<file path="src/rtl/stdp_mux_pkg.sv">
// Shared types and constants for the STDP channel scan mux.
// Optional feature macro: STDP_SCAN_MASK_EN (see stdp_chan_scan_mux).
package stdp_mux_pkg;

  typedef enum logic {
    IDLE = 1'b0,
    SCAN = 1'b1
  } scan_state_e;

  localparam logic MODE_DIRECT = 1'b0;
  localparam logic MODE_SCAN   = 1'b1;

endpackage

</file>
<file path="src/rtl/stdp_next_chan.sv">
// Combinational priority finder: lowest set mask bit at or above i_from.
// o_none is set when no enabled channel remains (i_from may equal NUM_CH).
module stdp_next_chan #(
  parameter  int unsigned NUM_CH = 16,
  localparam int unsigned SEL_W  = $clog2(NUM_CH)
) (
  input  logic [NUM_CH-1:0] i_mask,
  input  logic [SEL_W:0]    i_from,
  output logic [SEL_W-1:0]  o_next,
  output logic              o_none
);

  // Descending walk so the lowest qualifying bit is the last one written.
  always_comb begin
    o_next = '0;
    o_none = 1'b1;
    for (int i = int'(NUM_CH) - 1; i >= 0; i--) begin
      if (i_mask[i] && ((SEL_W+1)'(i) >= i_from)) begin
        o_next = SEL_W'(i);
        o_none = 1'b0;
      end
    end
  end

endmodule

</file>
<file path="src/rtl/stdp_chan_scan_mux.sv">
// Registered N:1 channel selector with direct (random access) and scan (round-robin) modes.
// Optional macro STDP_SCAN_MASK_EN adds ch_mask to skip disabled channels during a scan.
module stdp_chan_scan_mux
  import stdp_mux_pkg::*;
#(
  parameter  int unsigned WIDTH  = 16,
  parameter  int unsigned NUM_CH = 16,
  localparam int unsigned SEL_W  = $clog2(NUM_CH)
) (
  input  logic              clk,
  input  logic              rst,
  input  logic [WIDTH-1:0]  in_data [0:NUM_CH-1],
  input  logic              mode,
  input  logic [SEL_W-1:0]  sel,
  input  logic              sel_valid,
  output logic              sel_ready,
  input  logic              start,
  output logic [WIDTH-1:0]  out_data,
  output logic [SEL_W-1:0]  out_ch,
  output logic              out_last,
  output logic              out_valid,
  input  logic              out_ready,
`ifdef STDP_SCAN_MASK_EN
  input  logic [NUM_CH-1:0] ch_mask,
`endif
  output logic              busy,
  output logic              done
);

  scan_state_e       r_state, w_state_nxt;
  logic [SEL_W-1:0]  r_idx, w_idx_nxt;
  logic [WIDTH-1:0]  r_out_data, w_out_data_nxt;
  logic [SEL_W-1:0]  r_out_ch, w_out_ch_nxt;
  logic              r_out_last, w_out_last_nxt;
  logic              r_out_valid, w_out_valid_nxt;
  logic              r_busy, w_busy_nxt;
  logic              r_done, w_done_nxt;

  logic              w_slot_free;
  logic              w_sel_ready;
  logic [WIDTH-1:0]  w_sel_data;
  logic [NUM_CH-1:0] w_mask;
  logic [SEL_W:0]    w_from;
  logic [SEL_W-1:0]  w_next;
  logic              w_none;

`ifdef STDP_SCAN_MASK_EN
  logic [NUM_CH-1:0] r_mask;

  // Mask tracks the port while idle and freezes for the duration of a scan.
  always_ff @(posedge clk) begin
    if (rst) begin
      r_mask <= '0;
    end else if (r_state == IDLE) begin
      r_mask <= ch_mask;
    end
  end

  assign w_mask = (r_state == IDLE) ? ch_mask : r_mask;
`else
  // With every channel enabled the finder reduces to idx+1.
  assign w_mask = '1;
`endif

  // Idle searches for the first channel; in scan, for the one after the current idx.
  assign w_from = (r_state == IDLE) ? '0
                                    : ((SEL_W+1)'(r_idx) + (SEL_W+1)'(1));

  stdp_next_chan #(
    .NUM_CH (NUM_CH)
  ) u_next_chan (
    .i_mask (w_mask),
    .i_from (w_from),
    .o_next (w_next),
    .o_none (w_none)
  );

  assign w_slot_free = !r_out_valid || out_ready;
  assign w_sel_ready = w_slot_free && (r_state == IDLE) && (mode == MODE_DIRECT);

  // Out-of-range direct index still yields a valid beat carrying zero.
  always_comb begin
    w_sel_data = '0;
    if (32'(sel) < NUM_CH) begin
      w_sel_data = in_data[sel];
    end
  end

  // Next-state and output-register logic.
  always_comb begin
    w_state_nxt     = r_state;
    w_idx_nxt       = r_idx;
    w_out_data_nxt  = r_out_data;
    w_out_ch_nxt    = r_out_ch;
    w_out_last_nxt  = r_out_last;
    w_out_valid_nxt = r_out_valid && !out_ready;
    w_done_nxt      = r_out_valid && out_ready && r_out_last;

    case (r_state)
      IDLE: begin
        if (start && (mode == MODE_SCAN)) begin
          if (w_none) begin
            w_done_nxt = 1'b1;
          end else begin
            w_state_nxt = SCAN;
            w_idx_nxt   = w_next;
          end
        end else if (sel_valid && w_sel_ready) begin
          w_out_data_nxt  = w_sel_data;
          w_out_ch_nxt    = sel;
          w_out_last_nxt  = 1'b0;
          w_out_valid_nxt = 1'b1;
        end
      end
      SCAN: begin
        if (w_slot_free) begin
          w_out_data_nxt  = in_data[r_idx];
          w_out_ch_nxt    = r_idx;
          w_out_last_nxt  = w_none;
          w_out_valid_nxt = 1'b1;
          if (w_none) begin
            w_state_nxt = IDLE;
            w_idx_nxt   = '0;
          end else begin
            w_idx_nxt   = w_next;
          end
        end
      end
      default: begin
        w_state_nxt = IDLE;
        w_idx_nxt   = '0;
      end
    endcase

    w_busy_nxt = (w_state_nxt == SCAN);
  end

  always_ff @(posedge clk) begin
    if (rst) begin
      r_state     <= IDLE;
      r_idx       <= '0;
      r_out_data  <= '0;
      r_out_ch    <= '0;
      r_out_last  <= 1'b0;
      r_out_valid <= 1'b0;
      r_busy      <= 1'b0;
      r_done      <= 1'b0;
    end else begin
      r_state     <= w_state_nxt;
      r_idx       <= w_idx_nxt;
      r_out_data  <= w_out_data_nxt;
      r_out_ch    <= w_out_ch_nxt;
      r_out_last  <= w_out_last_nxt;
      r_out_valid <= w_out_valid_nxt;
      r_busy      <= w_busy_nxt;
      r_done      <= w_done_nxt;
    end
  end

  assign sel_ready = w_sel_ready;
  assign out_data  = r_out_data;
  assign out_ch    = r_out_ch;
  assign out_last  = r_out_last;
  assign out_valid = r_out_valid;
  assign busy      = r_busy;
  assign done      = r_done;

endmodule
</file>
<file path="config.mk">
export PLATFORM = asap7
export DESIGN_NAME = stdp_chan_scan_mux
export DESIGN_NICKNAME = d
export VERILOG_FILES = /design/src/rtl/stdp_mux_pkg.sv /design/src/rtl/stdp_next_chan.sv /design/src/rtl/stdp_chan_scan_mux.sv
export SDC_FILE = /design/constraint.sdc
export NUM_CORES = 1
export LEC_CHECK = 0
export BUFFER_PORTS_ARGS = -buffer_cell BUFx2_ASAP7_75t_R
export CORE_ASPECT_RATIO = 0.75
export CORE_MARGIN = 1
export CORE_UTILIZATION = 48
export CORNER = BC
export DETAILED_ROUTE_END_ITERATION = 6
export HOLD_SLACK_MARGIN = 15.0
export MAX_ROUTING_LAYER = M5
export PLACE_DENSITY = 0.83
export SLEW_MARGIN = 5
export SYNTH_ARGS = -nofsm -noshare
export SYNTH_HDL_FRONTEND = slang
export SYNTH_SLANG_ARGS = --single-unit
export TNS_END_PERCENT = 100
</file>
<file path="constraint.sdc">
# times in ps, capacitances in fF
create_clock -name clk -period 190 [get_ports clk]
set_input_delay 38 -clock clk [delete_from_list [all_inputs] [get_ports clk]]
set_output_delay 38 -clock clk [all_outputs]
set_load 5 [all_outputs]
</file>
==> impl_metrics.toml, run 1 <==
[status]
status = "finished, violations left"
violations = "setup timing"

[setup_path]
worst-r2r-cell-count = 8
crit_path_end_kind = "flop"
critPathKind = "reg2reg"
required_ps = 226
reg2reg_from = "r_idx[0]$_SDFFE_PP0P_"
crit_arrival_ps = 255
start_kind = "flop"
crit_path_start = "r_idx[0]$_SDFFE_PP0P_"
crit_path_max_fanout = 10

[route]
drc_errors = 0
wl_per_cell_um = 2.564
vias = 11320
vias_per_cell = 8.045
wl_m2_mm = 1.257
firstDrtPassIters = 4
ant_nets = 0
drt_wl_total_mm = 3.607
dr_wl_m4_um = 593
drtIter0Drc = 332
route.m3.wl_mm = 1.597

[timing]
hold_violations = 0
finalWorstSetupSlack_ps = -29.55
worstMarginPinSlew_ps = 89.35
period_minus_slack_ps = 219.6
maxSlewViolCount = 0
fin_tns_setup_ps = -422.0
fin_crit_sh = 1.156
max_freq_ghz = 4.555
relSlewSlack = 0.7208
finalClockSkew_ps = 2.444
rsz0062_at_grt = "yes"
hold_ws_ps = 15.04
setup_viol = 17

[logic_synthesis]
synth_async_sr_flop_share = 0
synthesis.area_um2 = 102.4
synth_compound_area_frac = 0.3929
ys_seq_elements = 28
synthAdderAreaFrac = 0
synth_comb_area_leader = "compound AO/OA/AOI/OAI gates"
synth.distinct_cells = 32
synth_ff_type = "DFFHQNx1"
synth-xor-area-share = 0
synth_fp_nets = 1274
yosysWarnings = 1
synth_seq_area_share = 0.07975
synthCells = 1008
yosys.area_share.simple = 0.3888
syn_avg_cell_area_um2 = 0.1016

[min_path]
hold_path_class = "in2reg"
hold_depth = 4
hp-start = "out_ready"

[placement]
dpl.hpwl_mm = 2.884
place_ws_ps = -28.53
dpl.cell_count = 1391
gp_congestion = 0.6864
dpl_cell_area_um2 = 128.1
io_buffers = 290

[clocking]
clk_pin_slew_worst_paths_ps = 24
cts_max_level = 1
cts_tree = "built"
root_buffer = "BUFx4"
ctsHoldBuffers = 0
clkLatencyLatePin_ps = 43
cts_made_buffers = 3
clk_path_buf_depth = 2
cts_num_sinks = 28

[global_routing]
grt.busiest_layer = "M2"
grt_pass1_wl_mm = 5.342
grt_max_degree = 41
grt_use_total = 0.1957
grt_util_m4 = 0.06030
grt_use_m2 = 0.3495
gr-total-overflow = 0
m3_usage = 0.2884
grt_pass1_vias = 10320

[power_and_ir_drop]
p_leak_nw = 95.85
combPwrFrac = 0.707
power.density_nw_per_um2 = 10100
irDropWorstVdd_v = 0.003503
swShare = 0.4212
p_switching_mw = 0.5587
seqPwrFrac = 0.202
intPower_mw = 0.7676
p_total_mw = 1.326
clock_power_share = 0.091

[layout]
finalNetCount = 1582
final_core_util = 0.6295
n_antenna_cell = 0
final_cells = 1407
areaGrowthSynthToFinish_pct = 28.25
drive_gt1_frac = 0.5163
post-route-cell-area_um2 = 131.3

[floorplanning]
io_pins = 291
dieArea_um2 = 276.3
fp.coreArea_um2 = 208.6
die_w_um = 18.86
die_y_um = 14.65
num_rows = 46
initial_core_util = 0.4908

[flow_run]
drv_cap = 0
[cells in the final DEF (no fill, tap or decap), drive strengths merged]
master	n
AO32	18
AOI211	8
AND4	1
OAI22	1
NOR2	27
OR2	13
OA33	1
AND2	48
AOI21	15
OAI21	14
BUF	402
AND3	3
NAND2	328
OR4	23
AO33	57
DFFHQN	28
OA211	81
OA21	57
AO21	80
AOI22	10
AOI221	5
OR3	6
INV	89
[sequential cells by signal, indices dropped and copies added, names as in the netlist]
| name | count |
|---|---|
| out_ch | 4 |
| r_idx | 4 |
| out_last | 1 |
| busy | 1 |
| out_valid | 1 |
| done | 1 |
| out_data | 16 |
[cells in the mapped netlist (all sizes together) (5+ instances only)]
| master | number | area [µm²] |
|---|---|---|
| AOI211 | 8 | 1.400 |
| OR2 | 13 | 1.137 |
| OR3 | 6 | 0.5249 |
| OA21 | 57 | 5.817 |
| AOI221 | 5 | 1.021 |
| NAND2 | 328 | 28.69 |
| AO21 | 80 | 6.998 |
| AO32 | 18 | 2.100 |
| OR4 | 23 | 2.347 |
| OA211 | 81 | 9.448 |
| OAI21 | 14 | 1.633 |
| INV | 88 | 4.053 |
| DFFHQN | 28 | 8.165 |
| AOI22 | 10 | 1.458 |
| AO33 | 57 | 8.311 |
| AOI21 | 15 | 1.750 |
| NOR2 | 27 | 2.420 |
| AND2 | 48 | 4.316 |
| BUF | 96 | 10.13 |
[power groups by stage]
stage | logic, mW | registers, mW | clock network (mW)
floorplan | 0.624 | 0.268 | 0
global placement | 0.885 | 0.276 | 0
detailed placement | 0.893 | 0.276 | 0
CTS | 0.908 | 0.268 | 0.117
global route | 0.965 | 0.269 | 0.124
finish | 0.938 | 0.268 | 0.120
[final cells by class]
type / instances / area, µm²
multi-input combinational: 796 / 80.55
fill: 1123 / 77.27
timing repair buffer: 398 / 35.34
sequential: 28 / 8.209
inverter: 88 / 4.082
tap: 92 / 2.683
clock buffer: 4 / 0.3791
timing repair inverter: 1 / 0.05832
[kinds of logic (layout without fill, tap and decap cells)]
kind of cell           count (synthesis)  in the layout
and+or+nand+nor                      449            449
AOI/OAI and AO/OA                    347            347
buffers and inverters                184            491
DFF                                   28             28
[final timing paths]
kind	to	slack, ps
worst max register to register	out_data[13]$_SDFFE_PP0P_	-30
worst min register to register	out_ch[1]$_SDFFE_PP0P_	42
worst min-delay path	done$_SDFF_PP0_	15
worst max-delay path	out_data[13]$_SDFFE_PP0P_	-30
[per-layer routing]
| layer | share of wire | vias up |
|---|---|---|
| M5 | 0.044 | 0 |
| M4 | 0.16 | 202 |
| M1 | - | 4177 |
| M6 | 0 | 0 |
| M7 | 0 | - |
| M3 | 0.44 | 1235 |
| M2 | 0.35 | 5706 |
[critical path, stage by stage (launching register included)]
cell	delay (ps)
DFFHQNx3	66
INVx5	19
BUFx3	17
BUFx6f	15
NAND2x1	7
AO33x2	30
OA21x2	18
OR4x1	26
AOI21x1	10
[timing repair]
| action | 4_1_cts | 5_1_grt |
|---|---|---|
| endpoints found under the setup margin | 21 | 19 |
| gates resized for setup | 13 | 11 |
| gates cloned | 2 | 4 |
| pin swaps | 4 | 8 |
| setup buffers | 1 | 5 |
(Power assumes the default switching activity.)
==> run 2, diff against run 1 <==
CORE_UTILIZATION = 50   (was 48)
PLACE_DENSITY = 0.81   (was 0.83)
SYNTH_HIERARCHICAL = 1   (was unset)
SYNTH_MINIMUM_KEEP_SIZE = 0   (was unset)
clock period = 250 ps   (was 190 ps; I/O delays follow)
==> run 2 against run 1 <==
The run ends with DRC, setup timing unresolved. Sequential share of layout area down 0.20 points. Via count up 6.7%. Design area up 3.2%. Non-clock buffer count down 28. Routed wire length up 4.9%.
==> impl_metrics.toml, run 2 <==
[floorplanning]
dieArea_um2 = 285.9
io_pins = 291
initial_core_util = 0.5104
die_w_um = 19.19
fp.coreArea_um2 = 217.2
num_rows = 47
die_y_um = 14.90

[logic_synthesis]
synth.distinct_cells = 45
yosysWarnings = 33
synth_most_common_cell = "INVx1"
synth_top_cells_by_count = "164 x INVx1, 155 x NAND2x1, 147 x OA211x2, 102 x AO21x1, 98 x AND2x2"
synthCells = 1111
synthesis.area_um2 = 110.9
synth_ff_type = "DFFHQNx1"
synth_async_sr_flop_share = 0
synth.area.top_cells = "OA211x2 15%, NAND2x1 12%, AO21x1 8.0%, AND2x2 7.7%, DFFHQNx1 7.4%"
synth_top_area_share = 0.1547
ys_seq_elements = 28
synth_seq_area_share = 0.07365
synth.largest_area_cell = "OA211x2"
syn_avg_cell_area_um2 = 0.09979

[layout]
areaGrowthSynthToFinish_pct = 22.25
fillers = 1209
n_antenna_cell = 0
seq_area_um2 = 8.209
final_common_cell = "BUFx2"
post-route-cell-area_um2 = 135.5
finalNetCount = 1676
layout_common_cells = "289 x BUFx2, 163 x INVx1, 154 x NAND2x1"
largest_register_ffs = 16
drive_gt1_frac = 0.5075
multi_input_area_um2 = 85.85

[power_and_ir_drop]
combPwrFrac = 0.714
seqPwrFrac = 0.195
swShare = 0.4223
clock_power_share = 0.091
intPower_mw = 0.5961
irDropWorstVdd_v = 0.002967
p_switching_mw = 0.4358
p_leak_nw = 91.49
power.density_nw_per_um2 = 7614

[setup_path]
required_ps = 287
reg2reg_from = "r_idx[0]$_SDFFE_PP0P_"
crit_path_max_fanout = 5
start_kind = "flop"
crit_path_end_kind = "flop"
r2r_end = "r_idx[3]$_SDFFE_PP0P_"
critPathKind = "reg2reg"
worst-r2r-cell-count = 14
rrSetupSlack_ps = -79
crit_arrival_ps = 365

[route]
drt_wl_total_mm = 3.782
drtIter0Drc = 340
dr_wl_m4_um = 717
wl_m2_mm = 1.250
drc_errors = 4
vias = 12080
route.m3.wl_mm = 1.655
wl_per_cell_um = 2.516
ant_nets = 0
firstDrtPassIters = 7
vias_per_cell = 8.034

[timing]
rsz0062_at_grt = "yes"
finalClockSkew_ps = 3.102
setup_viol = 23
period_minus_slack_ps = 328.5
hold_violations = 0
finalWorstSetupSlack_ps = -78.51
relSlewSlack = 0.3897
fin_crit_sh = 1.314
fin_tns_setup_ps = -772.2
worstMarginPinSlew_ps = 195.3
max_freq_ghz = 3.044
maxSlewViolCount = 0

[clocking]
cts_made_buffers = 3
clk_pin_slew_worst_paths_ps = 26
cts_max_level = 1
ctsHoldBuffers = 0
root_buffer = "BUFx4"
cts_num_sinks = 28
clkLatencyLatePin_ps = 45
cts_tree = "built"
clk_path_buf_depth = 2

[global_routing]
gr-total-overflow = 0
grt_use_total = 0.1998
grt_max_degree = 115
grt_pass1_wl_mm = 5.672
grt_pass1_vias = 11070

[placement]
dpl.hpwl_mm = 2.974
gp_congestion = 0.6709
dpl_cell_area_um2 = 134.3
io_buffers = 290

[status]
status = "finished, violations left"
violations = "DRC, setup timing"

[flow_run]
drv_cap = 0

[min_path]
hold_path_class = "in2reg"
hold_depth = 3
hp-start = "sel_valid"
holdPathEnd = "out_valid$_SDFF_PP0_"
-- run 2: cell count changes after synthesis, moves of 22 or more --
cell	delta
NAND2x1	-173
INVx1	+83
AO33x2	-57
OA211x2	+66
AO21x1	+22
AND2x2	+52
-- run 2: kinds of logic after synthesis --
| logic type | synth area share |
|---|---|
| AO/OA/AOI/OAI | 0.4482 |
| XOR/XNOR | 0.001447 |
| buffers and inverters | 0.1561 |
| flip-flops | 0.07365 |
| other | 0.0003945 |
| AND/OR/NAND/NOR | 0.3202 |
-- run 2: routing by layer --
layer  share of wire  up-vias  GRT usage
M6                 0        0          -
M3              0.44     1339     0.2893
M5             0.042        0    0.03694
M2              0.33     6047     0.3627
M1                 -     4507          -
M7                 0        -          -
M4              0.19      182    0.05899
-- run 2: cell type report --
class | instances | share of cell area
timing repair buffer | 370 | 0.2193
inverter | 171 | 0.05658
clock inverter | 1 | 0.0005379
multi-input combinational | 814 | 0.6334
sequential | 28 | 0.06056
tap | 94 | 0.02022
clock buffer | 3 | 0.002259
tie | 22 | 0.007100
-- run 2: repair_timing --
action,CTS,global route
setup buffers,2,0
resized for setup,10,13
pin swaps,4,3
setup endpoints to repair,23,23
-- run 2: worst max-delay path by stage --
stage	start	end	slack, ps	depth (start not counted)
after floorplan	r_idx[0]$_SDFFE_PP0P_	r_idx[3]$_SDFFE_PP0P_	-100	17
after global placement	r_idx[1]$_SDFFE_PP0P_	r_idx[0]$_SDFFE_PP0P_	-84	15
after detailed placement	r_idx[1]$_SDFFE_PP0P_	r_idx[0]$_SDFFE_PP0P_	-89	15
after CTS	r_idx[0]$_SDFFE_PP0P_	r_idx[3]$_SDFFE_PP0P_	-75	14
after global routing	r_idx[0]$_SDFFE_PP0P_	r_idx[3]$_SDFFE_PP0P_	-87	15
final	r_idx[0]$_SDFFE_PP0P_	r_idx[3]$_SDFFE_PP0P_	-79	14
-- run 2: power groups by stage --
| stage | clock network (mW) | logic [mW] | registers, mW |
|---|---|---|---|
| 2_1_floorplan | 0 | 0.539 | 0.205 |
| 3_3_place_gp | 0 | 0.713 | 0.207 |
| 3_5_place_dp | 0 | 0.719 | 0.207 |
| 4_1_cts | 0.0924 | 0.722 | 0.201 |
| 5_1_grt | 0.0972 | 0.760 | 0.202 |
| 6_report | 0.0943 | 0.737 | 0.201 |
-- run 2: metrics by stage --
stage	hold WS [ps]	total power, mW	std cells	utilization	setup slack (ps)
3_5_place_dp	40.03	0.9266	1497	0.6182	-88.82
3_3_place_gp	40.45	0.9197	1497	0.6182	-83.61
4_1_cts	25.76	1.015	1503	0.6218	-74.82
5_1_grt	27.53	1.059	1503	0.6239	-86.65
6_report	28.28	1.032	1503	0.6239	-78.51
2_1_floorplan	38.79	0.7441	1132	-	-100.3
-- run 2: worst max-delay path: stages (launching register included) --
cell      delay [ps]
DFFHQNx3          63
NOR3x2            13
XNOR2x2           27
AND2x4            14
OR2x6             18
OR5x1             36
NAND2x1           13
AOI211x1          11
AND3x1            17
AND3x2            17
OR3x1             24
AO21x2            23
OR3x1             21
OA21x2            14
NOR2x1             7
